[config.mk]
export PLATFORM = asap7
export DESIGN_NAME = texture_uploader
export DESIGN_NICKNAME = d
export VERILOG_FILES = /design/src/rtl/gpu_pkg.sv /design/src/rtl/texture_uploader.sv
export SDC_FILE = /design/constraint.sdc
export NUM_CORES = 1
export LEC_CHECK = 0
export ABC_AREA = 1
export BUFFER_PORTS_ARGS = -buffer_cell BUFx4_ASAP7_75t_R
export CAP_MARGIN = 20
export CORE_MARGIN = 2
export CORE_UTILIZATION = 30
export CORNER = TC
export DETAILED_ROUTE_END_ITERATION = 8
export HOLD_SLACK_MARGIN = 12.0
export SYNTH_ARGS = -nofsm -noshare
export SYNTH_HDL_FRONTEND = slang
export SYNTH_SLANG_ARGS = --single-unit
[constraint.sdc]
# times in ps, capacitances in fF
create_clock -name clk -period 270 [get_ports clk]
set_clock_uncertainty 20 [all_clocks]
set_input_delay 13.5 -clock clk [delete_from_list [all_inputs] [get_ports clk]]
set_output_delay 13.5 -clock clk [all_outputs]
set_load 1 [all_outputs]
[src/rtl/gpu_pkg.sv]
// Shared GPU definitions: AXI write-response codes and texture uploader states.
package gpu_pkg;

  localparam logic [1:0] RESP_OKAY   = 2'b00;
  localparam logic [1:0] RESP_SLVERR = 2'b10;

  typedef enum logic [1:0] {
    ST_IDLE,
    ST_FETCH,
    ST_SEND,
    ST_RESP
  } upl_state_e;

endpackage

[src/rtl/texture_uploader.sv]
// AXI4-Lite write master: copies cmd_len stream words to incrementing addresses, one write outstanding.
// Latency 3 cycles/word unstalled; every output is a register or state decode, so stalls never ripple through.
module texture_uploader
  import gpu_pkg::*;
#(
  parameter int ADDR_WIDTH = 22,
  parameter int DATA_WIDTH = 32,
  parameter int LEN_WIDTH  = 16
) (
  input  logic                  clk,
  input  logic                  rst,
  input  logic [ADDR_WIDTH-1:0] cmd_addr,
  input  logic [LEN_WIDTH-1:0]  cmd_len,
  input  logic                  cmd_valid,
  output logic                  cmd_ready,
  input  logic [DATA_WIDTH-1:0] sdata,
  input  logic                  svalid,
  output logic                  sready,
  output logic [ADDR_WIDTH-1:0] awaddr,
  output logic [2:0]            awprot,
  output logic                  awvalid,
  input  logic                  awready,
  output logic [DATA_WIDTH-1:0] wdata,
  output logic                  wvalid,
  input  logic                  wready,
  input  logic [1:0]            bresp,
  input  logic                  bvalid,
  output logic                  bready,
  output logic                  busy,
  output logic                  done,
  output logic                  err
);

  localparam logic [ADDR_WIDTH-1:0] ADDR_STEP = ADDR_WIDTH'(DATA_WIDTH / 8);

  upl_state_e            state_q, state_d;
  logic [ADDR_WIDTH-1:0] addr_q, addr_d;
  logic [LEN_WIDTH-1:0]  cnt_q, cnt_d;
  logic [DATA_WIDTH-1:0] wdata_q, wdata_d;
  logic                  aw_acc_q, aw_acc_d;
  logic                  w_acc_q, w_acc_d;
  logic                  done_q, done_d;
  logic                  err_q, err_d;

  // A valid is live in SEND until its own channel has been accepted.
  assign awvalid   = (state_q == ST_SEND) && !aw_acc_q;
  assign wvalid    = (state_q == ST_SEND) && !w_acc_q;
  assign cmd_ready = (state_q == ST_IDLE);
  assign sready    = (state_q == ST_FETCH);
  assign bready    = (state_q == ST_RESP);
  assign busy      = (state_q != ST_IDLE);
  assign awaddr    = addr_q;
  assign awprot    = 3'b000;
  assign wdata     = wdata_q;
  assign done      = done_q;
  assign err       = err_q;

  always_comb begin
    state_d  = state_q;
    addr_d   = addr_q;
    cnt_d    = cnt_q;
    wdata_d  = wdata_q;
    aw_acc_d = aw_acc_q;
    w_acc_d  = w_acc_q;
    done_d   = 1'b0;
    err_d    = err_q;
    case (state_q)
      ST_IDLE: begin
        if (cmd_valid) begin
          addr_d = cmd_addr;
          cnt_d  = cmd_len;
          err_d  = 1'b0;
          if (cmd_len == '0) done_d = 1'b1;
          else               state_d = ST_FETCH;
        end
      end
      ST_FETCH: begin
        if (svalid) begin
          wdata_d  = sdata;
          aw_acc_d = 1'b0;
          w_acc_d  = 1'b0;
          state_d  = ST_SEND;
        end
      end
      ST_SEND: begin
        if (awvalid && awready) aw_acc_d = 1'b1;
        if (wvalid && wready)   w_acc_d  = 1'b1;
        if (aw_acc_d && w_acc_d) state_d = ST_RESP;
      end
      ST_RESP: begin
        if (bvalid) begin
          if (bresp != RESP_OKAY) err_d = 1'b1;
          addr_d = addr_q + ADDR_STEP;
          cnt_d  = cnt_q - 1'b1;
          if (cnt_q == LEN_WIDTH'(1)) begin
            state_d = ST_IDLE;
            done_d  = 1'b1;
          end else begin
            state_d = ST_FETCH;
          end
        end
      end
      default: state_d = ST_IDLE;
    endcase
  end

  always_ff @(posedge clk or posedge rst) begin
    if (rst) begin
      state_q  <= ST_IDLE;
      addr_q   <= '0;
      cnt_q    <= '0;
      wdata_q  <= '0;
      aw_acc_q <= 1'b0;
      w_acc_q  <= 1'b0;
      done_q   <= 1'b0;
      err_q    <= 1'b0;
    end else begin
      state_q  <= state_d;
      addr_q   <= addr_d;
      cnt_q    <= cnt_d;
      wdata_q  <= wdata_d;
      aw_acc_q <= aw_acc_d;
      w_acc_q  <= w_acc_d;
      done_q   <= done_d;
      err_q    <= err_d;
    end
  end

endmodule

==> results.md, run 1 <==
- Fmax: roughly 3600 MHz
- Worst Setup Start Kind: flip-flop
- Synth area leader: DFFASRHQNx1
- Mapped cell area: approximately 70 um2
- Worst-path clk slew: between 20 and 30 ps
- Vias in the first global route: around 6300
- Area grow syn2layout: 70.7%
- Cells after synthesis: approximately 540
- Max incr delay on CP: 81 ps
- Commonest cells after routing, fill and taps aside: BUFx2 (253), BUFx4 (144), INVx1 (80)
- CP max-delay cell: DFFASRHQNx1
- HPWL Detailed: roughly 1500 um
- Most common cell after layout, fill and taps aside: BUFx2
- Power per cell area: between 20000 and 25000 nW/um2
- CP max FO: 6
- Hold Path Class: in -> reg
- DIE HEIGHT: around 19 um
- CP Data Arrival Time: 308 ps
- Critical path type: reg -> reg
- Max-cap violations: 0
- Ant diodes: 0
- Core ar.: approximately 230 um2
- Crit-path most repeated cell: BUFx6f
- Slew HR: 74.0%
- Share of layout cells above drive strength 1: between 50% and 60%
- Full die area: 370 um2
- Synthesized area per cell: 0.130 um2
- Hold Slack: ~15 ps
- Setup ws final: -7.26 ps
- Dpl cell area: 94.3 um2
- Initial Utilization: 30.9%
- Die Wd: a little under 20 um
- Drt first pass iters: 4
- Flops & latches, synth: 76
- Dpl ws: -10.4 ps
- Start point of the critical path: state_q[0]
- Count of final hold-check violations: 0
- # DRC: 0
- Slew Limit Fails: 0
- Status: finished with violations
- TritonCTS clock tree: done
- Max IR drop VDD: approximately 8 mV
- CTS H-tree depth: 3
- Sequential-to-total area share from yosys stat: between 40% and 50%
- First-pass GRT wire length: around 3300 um
- Worst slew pin tran: ~83 ps
- Routed vias: ~7000
- Worst skew pair latency: 66 ps
- Setup TNS Final: -13.9 ps
- Clock Root Buffer: BUFx4
- Rows: 55
- CTS Buf Count: 9
- Synth unique cells: 33
- Num Clock Sinks: between 70 and 80
- Setup crit end kind: flip-flop
- Final setup viols: 5
- Failing checks: negative setup slack
- Slack of the worst reg-to-reg path: -7 ps
- Gr usage total: under 10%
- Fin nets: 1154
- Max clock buf depth: 2
- IO buf count: 140
- Final std cell area, no fill: 119 um2
- Critical Path RT: 300 ps
- CP Cell Sequence: BUFx3 > BUFx6f > INVx1 > AND3x1 > INVx3 > BUFx6f > OAI21x1 > AO21x1
- Final Critical Period: between 200 and 300 ps
- Largest cells by area after synthesis: DFFASRHQNx1 (41%), OAI21x1 (8.2%), NAND2x1 (8.0%), AO21x1 (6.8%), NOR2x1 (5.9%)
- Final ANT Viol Nets: 0
- Period utilization: 103%
- Share of the synthesized area in the top cell type: about two fifths
- Worst hold start: sdata[27]
- Post-Route WL: around 2300 um
- R2r startpoint: state_q[0]
- DR WL/cell: approximately 1.9 um
- I/O pin count: about 140
- Initial drt markers: 132
- Drt via density: about 5.9
- Synthesis warning total: 1
- Total global routing overflow: 0
- Largest net degree at the start of global routing: 33
- GP Congestion: ~0.55
- Pleak: between 90 and 100 nW
- Unrepaired setup endpoints after global routing: true
-- layout make-up --
| type | instances | area, um2 |
|---|---|---|
| timing repair buffer | 474 | 42.5 |
| tap | 110 | 3.21 |
| multi-input combinational | 349 | 35.4 |
| inverter | 86 | 3.95 |
| clock inverter | 5 | 0.423 |
| sequential | 76 | 28.8 |
| fill | 1129 | 106 |
| tie | 79 | 3.46 |
| clock buffer | 11 | 1.27 |
-- kinds of logic after synthesis --
kind of cell           count (synthesis)  synth area share, %
XOR/XNOR                               1                0.230
flip-flops                            76                 41.3
buffers and inverters                112                 8.68
AND/OR/NAND/NOR                      195                 26.2
other                                  2                0.125
AO/OA/AOI/OAI                        152                 23.4
-- synth_stat cells (all sizes together) --
cell	number
DFFASRHQN	76
NAND3	12
OA21	15
AOI21	19
TIELO	1
NOR3	1
XOR2	1
INV	86
NAND2	66
TIEHI	1
AND4	3
OA211	1
AOI221	1
AOI22	3
NOR2	48
OR3	1
AO21	55
OR2	4
AND2	15
OAI22	3
OAI21	49
OA22	2
AND3	45
AO22	3
BUF	26
AO221	1
-- repair_timing --
item                       CTS  global route
setup buffers                9             7
hold endpoints to repair   152            54
setup endpoints to repair   18            58
resized for setup           25            38
pin swaps                    4            13
gates cloned                 2             5
hold buffers               186            67
-- routing by layer --
metal	track usage [%]	routed length (um)	vias to the layer above
M4	4.44	318	75
M6	0	0	0
M3	13.0	1070	488
M1	-	-	2732
M2	14.9	824	3772
M7	0	0	-
M5	1.77	77	0
-- per-stage QoR --
stage / std cells / utilization [%] / power (mW)
final: 1190 / 52.8 / 2.52
after global placement: 899 / 41.9 / 2.07
after floorplan: 615 / - / 1.56
after detailed placement: 899 / 41.9 / 2.07
after CTS: 1112 / 49.5 / 2.42
after global routing: 1190 / 52.8 / 2.63
-- registers in the layout, indices dropped and copies added (netlist names) --
| name | cells |
|---|---|
| cnt_q | 16 |
| aw_acc_q | 1 |
| wdata | 32 |
| done | 1 |
| state_q | 2 |
| err | 1 |
| w_acc_q | 1 |
| awaddr | 22 |
-- where the power goes --
group	total, mW	switching (mW)	internal [mW]
Sequential	0.664	0.104	0.559
Clock	0.222	0.129	0.0935
Combinational	1.64	0.786	0.853
Total	2.52	1.02	1.51
-- worst max-delay path, delay by kind of cell, from the launching register on --
| family | cells | cell delay (ps) |
|---|---|---|
| AND/OR/NAND/NOR | 1 | 31 |
| AO/OA/AOI/OAI | 2 | 24 |
| flip-flops | 1 | 81 |
| buffers and inverters | 5 | 105 |
-- worst paths after layout --
check | endpoint | depth (start not counted)
worst max-delay path | state_q[1] | 8
worst max register to register | state_q[1] | 8
worst min-delay path | wdata[27] | 6
max in group asynchronous | cnt_q[7] | 8
worst min register to register | cnt_q[15] | 1
min in group asynchronous | wdata[25] | 7
Note: power is estimated with default switching activity, not from simulation.
==> run 2: changes to the inputs <==
--- a/config.mk
+++ b/config.mk
@@ -5,7 +5,6 @@
 export SDC_FILE = /design/constraint.sdc
 export NUM_CORES = 1
 export LEC_CHECK = 0
-export ABC_AREA = 1
 export BUFFER_PORTS_ARGS = -buffer_cell BUFx4_ASAP7_75t_R
 export CAP_MARGIN = 20
 export CORE_MARGIN = 2
==> results.md, run 2 <==
- Critical path type: reg -> reg
- Cells after synthesis: 467 (-13%)
- Worst Setup Start Kind: flip-flop
- Max clock buf depth: 2 (unchanged)
- Dpl cell area: 88.0 um2 (-6.7%)
- Critical Path RT: 299 ps (-2 ps)
- # DRC: 0 (unchanged)
- Flops & latches, synth: 76 (unchanged)
- CP max FO: 5 (-1)
- HPWL Detailed: 1400 um (-5.9%)
- Slew HR: 53.0% (-21 points)
- Count of final hold-check violations: 0 (unchanged)
- Area grow syn2layout: 86.8%
- Final ANT Viol Nets: 0 (unchanged)
- CP max-delay cell: DFFASRHQNx1
- Post-Route WL: 2230 um (-3.1%)
- DIE HEIGHT: 18.5 um (-3.7%)
- M3 Routed Length: 1070 um (-0.28%)
- CP Data Arrival Time: 325 ps (+17 ps)
- Initial drt markers: 161 (+22%)
- Most common cell in the netlist: INVx1
- Gr usage total: 6.68% (-0.26 points)
- Slew Limit Fails: 0 (unchanged)
- Routed vias: 7001 (-0.93%)
- Failing checks: negative setup slack
- Hold Slack: 15.8 ps (+0.790 ps)
- Synthesized area per cell: 0.136 um2 (+4.7%)
- Unrepaired setup endpoints after global routing: true
- Power per cell area: 22300 nW/um2 (+5.2%)
- Rows: 53 (-3.6%)
- Largest cells by area after synthesis: DFFASRHQNx1 (45%), OA21x2 (7.1%), NAND2x1 (6.1%), INVx1 (5.4%), AO21x1 (5.2%)
- Synthesis warning total: 1 (unchanged)
- Drt via density: 5.96 (+0.33%)
- Commonest cells after routing, fill and taps aside: BUFx2 (287), BUFx4 (146), BUFx3 (82)
- Share of the synthesized area in the top cell type: 45.5% (+4.1 points)
- Routed M4 length: 232 um (-27%)
- Worst-path clk slew: 24 ps (-3 ps)
- Crit path max-delay family: simple AND/OR/NAND/NOR gates
- Drt first pass iters: 4 (unchanged)
- Ant diodes: 0 (unchanged)
- IO buf count: 140 (unchanged)
- Max IR drop VDD: 6.86 mV (-12%)
- Final Critical Period: 296 ps (+19.0 ps)
- Fmax: 3370 MHz (-6.4%)
- Finished Layout Cells: 1175 (-1.3%)
- Period utilization: 110% (+7.1 points)
- First-pass GRT wire length: 3020 um (-8.0%)
- Critical path buffer and inverter count: 0 (-5)
- Main synth FF type: DFFASRHQNx1
- Synth area leader: DFFASRHQNx1
- GP Congestion: 0.568 (+2.8%)
- Setup crit end kind: flip-flop
- Synth async-reset ratio: 100% (unchanged)
- Synth unique cells: 29 (-12%)
- Final setup viols: 37 (+32)
- TritonCTS clock tree: done
- Final Util: 57.1% (+4.3 points)
- I/O pin count: 144 (unchanged)
- Vias in the first global route: 5978 (-4.7%)
- CTS Buf Count: 9 (unchanged)
- Final std cell area, no fill: 118 um2 (-0.56%)
- Commonest cells post-synth: INVx1 (78), DFFASRHQNx1 (76), NAND2x1 (44), OA21x2 (44), AO21x1 (38)
- Setup ws final: -26.3 ps (-19.0 ps)
- Num Clock Sinks: 76 (unchanged)
- Pleak: 102 nW (+5.4%)
- Largest net degree at the start of global routing: 77 (+130%)
- DR WL/cell: 1.89 um (-1.8%)
- Max layer used: M5
- Share of layout cells above drive strength 1: 59.8% (+9.2 points)
- M2 WL: 852 um (+3.4%)
- Full die area: 343 um2 (-7.3%)
- Total global routing overflow: 0 (unchanged)
- Sequential-to-total area share from yosys stat: 45.5% (+4.1 points)
- CTS H-tree depth: 3 (unchanged)
- Die Wd: 18.5 um (-3.7%)
- Status: finished with violations
- Clock Root Buffer: BUFx4
- Mapped cell area: 63.4 um2 (-9.1%)
- Max incr delay on CP: 64 ps (-17 ps)
- Initial Utilization: 30.6% (-0.34 points)
- DP Cell Count: 821 (-8.7%)
- CP Cell Sequence: OR5x1 > OR3x1 > OR4x2 > AO21x1 > AOI22x1
- Hold Path Class: in -> reg
- Core ar.: 207 um2 (-8.1%)
- Most common cell after layout, fill and taps aside: BUFx2
- Worst skew pair latency: 64 ps (-2 ps)
- Max-cap violations: 0 (unchanged)
- Worst slew pin tran: 151 ps (+67.5 ps)
- Max FFs per register: 32 (unchanged)
- Fin nets: 1143 (-0.95%)
==> run 2: kinds of logic (layout without fill, tap and decap cells) <==
group,after synthesis,count (layout),synth area share (%)
AO/OA/AOI/OAI,150,150,26.8
AND/OR/NAND/NOR,126,126,18.0
buffers and inverters,113,638,9.57
flip-flops,76,76,45.5
other,2,79,0.138
==> run 2: final timing paths <==
kind | from | end | slack (ps) | depth (start not counted)
max | awaddr[4] | awaddr[19] | -26 | 5
min | cmd_valid | awaddr[12] | 16 | 5
max reg2reg | awaddr[4] | awaddr[19] | -26 | 5
min reg2reg | cnt_q[15] | cnt_q[15] | 41 | 1
max in group asynchronous | rst | awaddr[17] | 165 | 6
min in group asynchronous | rst | wdata[5] | 18 | 6
==> run 2: final cells by class <==
| cell class | instances | area, um2 |
|---|---|---|
| clock buffer | 15 | 2.08 |
| fill | 1029 | 88.8 |
| inverter | 78 | 3.53 |
| multi-input combinational | 276 | 29.0 |
| timing repair buffer | 544 | 48.3 |
| tie | 79 | 3.46 |
| clock inverter | 1 | 0.0729 |
| tap | 106 | 3.09 |
| sequential | 76 | 28.8 |
==> run 2: worst register-to-register path, delay by kind of cell, from the launching register on <==
family	cells	stage delay, ps
compound gates	2	42
simple gates	3	155
flops	1	64
==> run 2: metal layers <==
metal  GRT usage [%]  up-vias
M7                 0        -
M6                 0        0
M5              1.86        0
M4              2.24       53
M3              12.8      457
M2              15.7     3795
M1                 -     2696
==> run 2: what timing repair did <==
item / 4_1_cts / 5_1_grt
pin swaps: 12 / 29
hold buffers: 173 / 114
gates cloned: 2 / 8
resized for setup: 18 / 47
setup buffers: 19 / 23
endpoints found under the hold margin: 152 / 63
setup endpoints to repair: 36 / 71
==> run 2: where the power goes <==
group | total, mW | switching (mW) | internal [mW]
registers | 0.686 | 0.110 | 0.576
clock network | 0.267 | 0.119 | 0.148
logic | 1.69 | 0.723 | 0.964
total | 2.64 | 0.953 | 1.69
==> run 2: through the flow <==
step / setup WS, ps / TNS, ps / power [mW]
after floorplan: -61.7 / -658 / 1.56
after detailed placement: -28.6 / -190 / 2.02
after global placement: -25.3 / -148 / 2.01
final: -26.3 / -401 / 2.64
after global routing: -32.6 / -745 / 2.74
after CTS: -24.4 / -219 / 2.43
==> run 3: changes to the inputs <==
--- a/config.mk
+++ b/config.mk
@@ -5,10 +5,11 @@
 export SDC_FILE = /design/constraint.sdc
 export NUM_CORES = 1
 export LEC_CHECK = 0
+export ABC_AREA = 1
 export BUFFER_PORTS_ARGS = -buffer_cell BUFx4_ASAP7_75t_R
 export CAP_MARGIN = 20
 export CORE_MARGIN = 2
-export CORE_UTILIZATION = 30
+export CORE_UTILIZATION = 38
 export CORNER = TC
 export DETAILED_ROUTE_END_ITERATION = 8
 export HOLD_SLACK_MARGIN = 12.0
==> results.md, run 3 (same netlist as run 1, synthesis figures left out) <==
- Max IR drop VDD: 5.83 mV (-15%)
- Critical Path RT: 298 ps (about the same)
- CTS Buf Count: 9 (unchanged)
- Ant diodes: 0 (unchanged)
- Fillcell total: 891 (-13%)
- Final ANT Viol Nets: 0 (unchanged)
- GP Congestion: 0.552 (-2.8%)
- Die Wd: 17.5 um (-5.3%)
- # DRC: 0 (unchanged)
- Area grow syn2layout: 69.9%
- CP max FO: 5 (unchanged)
- Setup crit end kind: flip-flop
- Clock Root Buffer: BUFx4
- CP Data Arrival Time: 307 ps (-18 ps)
- Initial drt markers: 141 (-12%)
- Multi-input logic area: 35.5 um2 (+22%)
- Slew HR: 68.5% (+16 points)
- Crit-path most repeated cell: NAND2x2
- Vias in the first global route: 6461 (+8.1%)
- Initial Utilization: 39.2% (+8.6 points)
- Worst-path clk slew: 25 ps (about the same)
- GRT M4 Usage: 4.62% (+2.4 points)
- TritonCTS clock tree: done
- Full die area: 308 um2 (-10%)
- Max incr delay on CP: 76 ps (+13 ps)
- Critical path buffer and inverter count: 3 (+3)
- Hold Path Class: in -> reg
- Fin nets: 1155 (+1.0%)
- Share of layout cells above drive strength 1: 50.7% (-9.1 points)
- Routed vias: 7101 (+1.4%)
- Num Clock Sinks: 76 (unchanged)
- M3 usage: 16.0% (+3.1 points)
- Status: finished with violations
- Most common cell after layout, fill and taps aside: BUFx2
- Total global routing overflow: 0 (unchanged)
- Largest net degree at the start of global routing: 61 (-21%)
- Unrepaired setup endpoints after global routing: true
- Rows: 49 (-7.5%)
- Final Critical Period: 279 ps (-17.4 ps)
- CP max-delay cell: DFFASRHQNx1
- Gr usage total: 8.16% (+1.5 points)
- Period utilization: 103% (-6.4 points)
- Register area: 28.8 um2 (unchanged)
- Count of final hold-check violations: 0 (unchanged)
- HPWL Detailed: 1450 um (+4.1%)
- Power per cell area: 21400 nW/um2 (-4.1%)
- Worst slew pin tran: 101 ps (-49.9 ps)
- Critical path type: reg -> reg
- Post-Route WL: 2210 um (-0.49%)
- First-pass GRT wire length: 3250 um (+7.6%)
- Worst Setup Start Kind: flip-flop
- Final Util: 66.6% (+9.5 points)
- Gr busiest metal: M2
- Commonest cells after routing, fill and taps aside: BUFx2 (251), BUFx4 (146), INVx1 (81)
- Drt first pass iters: 4 (unchanged)
- IO buf count: 140 (unchanged)
- Max FFs per register: 32 (unchanged)
- Fmax: 3590 MHz (+6.2%)
- Setup ws final: -8.93 ps (+17.4 ps)
- Failing checks: negative setup slack
- DR WL/cell: 1.88 um (-0.83%)
- Pleak: 96.2 nW (-5.9%)
- CP Cell Sequence: BUFx3 > AND2x4 > NAND2x2 > NAND2x2 > BUFx6f > OA21x2 > INVx2 > OA22x2
- Final setup viols: 42 (+14%)
- Core ar.: 178 um2 (-14%)
- Dpl ws: -1.40 ps (+27.2 ps)
- CTS H-tree depth: 3 (unchanged)
- Grt M2 use: 17.0% (+1.3 points)
- DIE HEIGHT: 17.5 um (-5.3%)
- Drt via density: 6.02 (+1.1%)
- I/O pin count: 144 (unchanged)
- Max-cap violations: 0 (unchanged)
- Max clock buf depth: 2 (unchanged)
- Finished Layout Cells: 1179 (+0.34%)
- Worst skew pair latency: 66 ps (+2 ps)
- Slew Limit Fails: 0 (unchanged)
- Crit path max-delay family: flip-flops
- DP Cell Count: 883 (+7.6%)
[run 3: changes by cell type in the layout (fill, tap and decap cells not counted), sizes merged, moves of 11 or more]
cell	delta
BUF	-73
NOR2	+44
OAI21	+34
AND3	+30
OA21	-29
NAND2	+22
OR3	-22
AOI22	-19
AO21	+17
AOI21	+14
INV	+12
NAND3	+12
OAI22	-11
[run 3: cell type report]
type                    instances  share of cell area (%)
multi-input cells             349                    30.0
flip-flops and latches         76                    24.3
clock buffers                  11                    1.07
well taps                      98                    2.41
repair buffers                475                    35.6
inverters                      86                    3.31
tie cells                      79                    2.92
clock inverters                 5                   0.357
[run 3: timing repair]
item,4_1_cts,5_1_grt
gates resized for setup,32,26
endpoints found under the hold margin,152,54
setup buffers,12,10
endpoints found under the setup margin,8,73
hold buffers,184,67
pin swaps,4,15
gates cloned,5,2
[run 3: per-stage QoR]
step / total power [mW] / setup TNS, ps / hold WS (ps) / instance area [um2]
2_1_floorplan: 1.56 / -52.2 / -0.820 / 73.2
3_3_place_gp: 2.05 / 0 / 19.7 / 93.6
3_5_place_dp: 2.06 / -4.11 / 20.1 / 93.6
4_1_cts: 2.44 / -39.3 / -12.7 / 111
5_1_grt: 2.63 / -479 / 12.2 / 118
6_report: 2.53 / -122 / 14.6 / 118
[run 3: worst register-to-register path, stage delays in order, from the launching register on]
cell	delay (ps)
DFFASRHQNx1	76
BUFx3	29
AND2x4	20
NAND2x2	19
NAND2x2	19
BUFx6f	27
OA21x2	21
INVx2	10
OA22x2	22
[run 3: routing by layer]
metal,wire length [um],share of wire (%)
M3,1040,47
M7,0,0
M6,0,0
M4,307,14
M2,784,35
M5,81,3.7
[run 3: final timing paths]
| check | from | depth (start not counted) | slack, ps | end |
|---|---|---|---|---|
| worst max register to register | state_q[0] | 8 | -9 | awaddr[3] |
| min in group asynchronous | rst | 6 | 16 | cnt_q[2] |
| worst min-delay path | cmd_len[14] | 6 | 15 | cnt_q[14] |
| max in group asynchronous | rst | 6 | 170 | awaddr[3] |
| worst min register to register | cnt_q[15] | 1 | 47 | cnt_q[15] |
| worst max-delay path | state_q[0] | 8 | -9 | awaddr[3] |
[run 3: power by group]
part | total (mW) | leakage [nW] | internal (mW) | switching [mW]
Combinational | 1.64 | 81.1 | 0.857 | 0.783
Sequential | 0.672 | 13.0 | 0.559 | 0.112
Clock | 0.222 | 2.04 | 0.0936 | 0.129
Total | 2.53 | 96.2 | 1.51 | 1.02
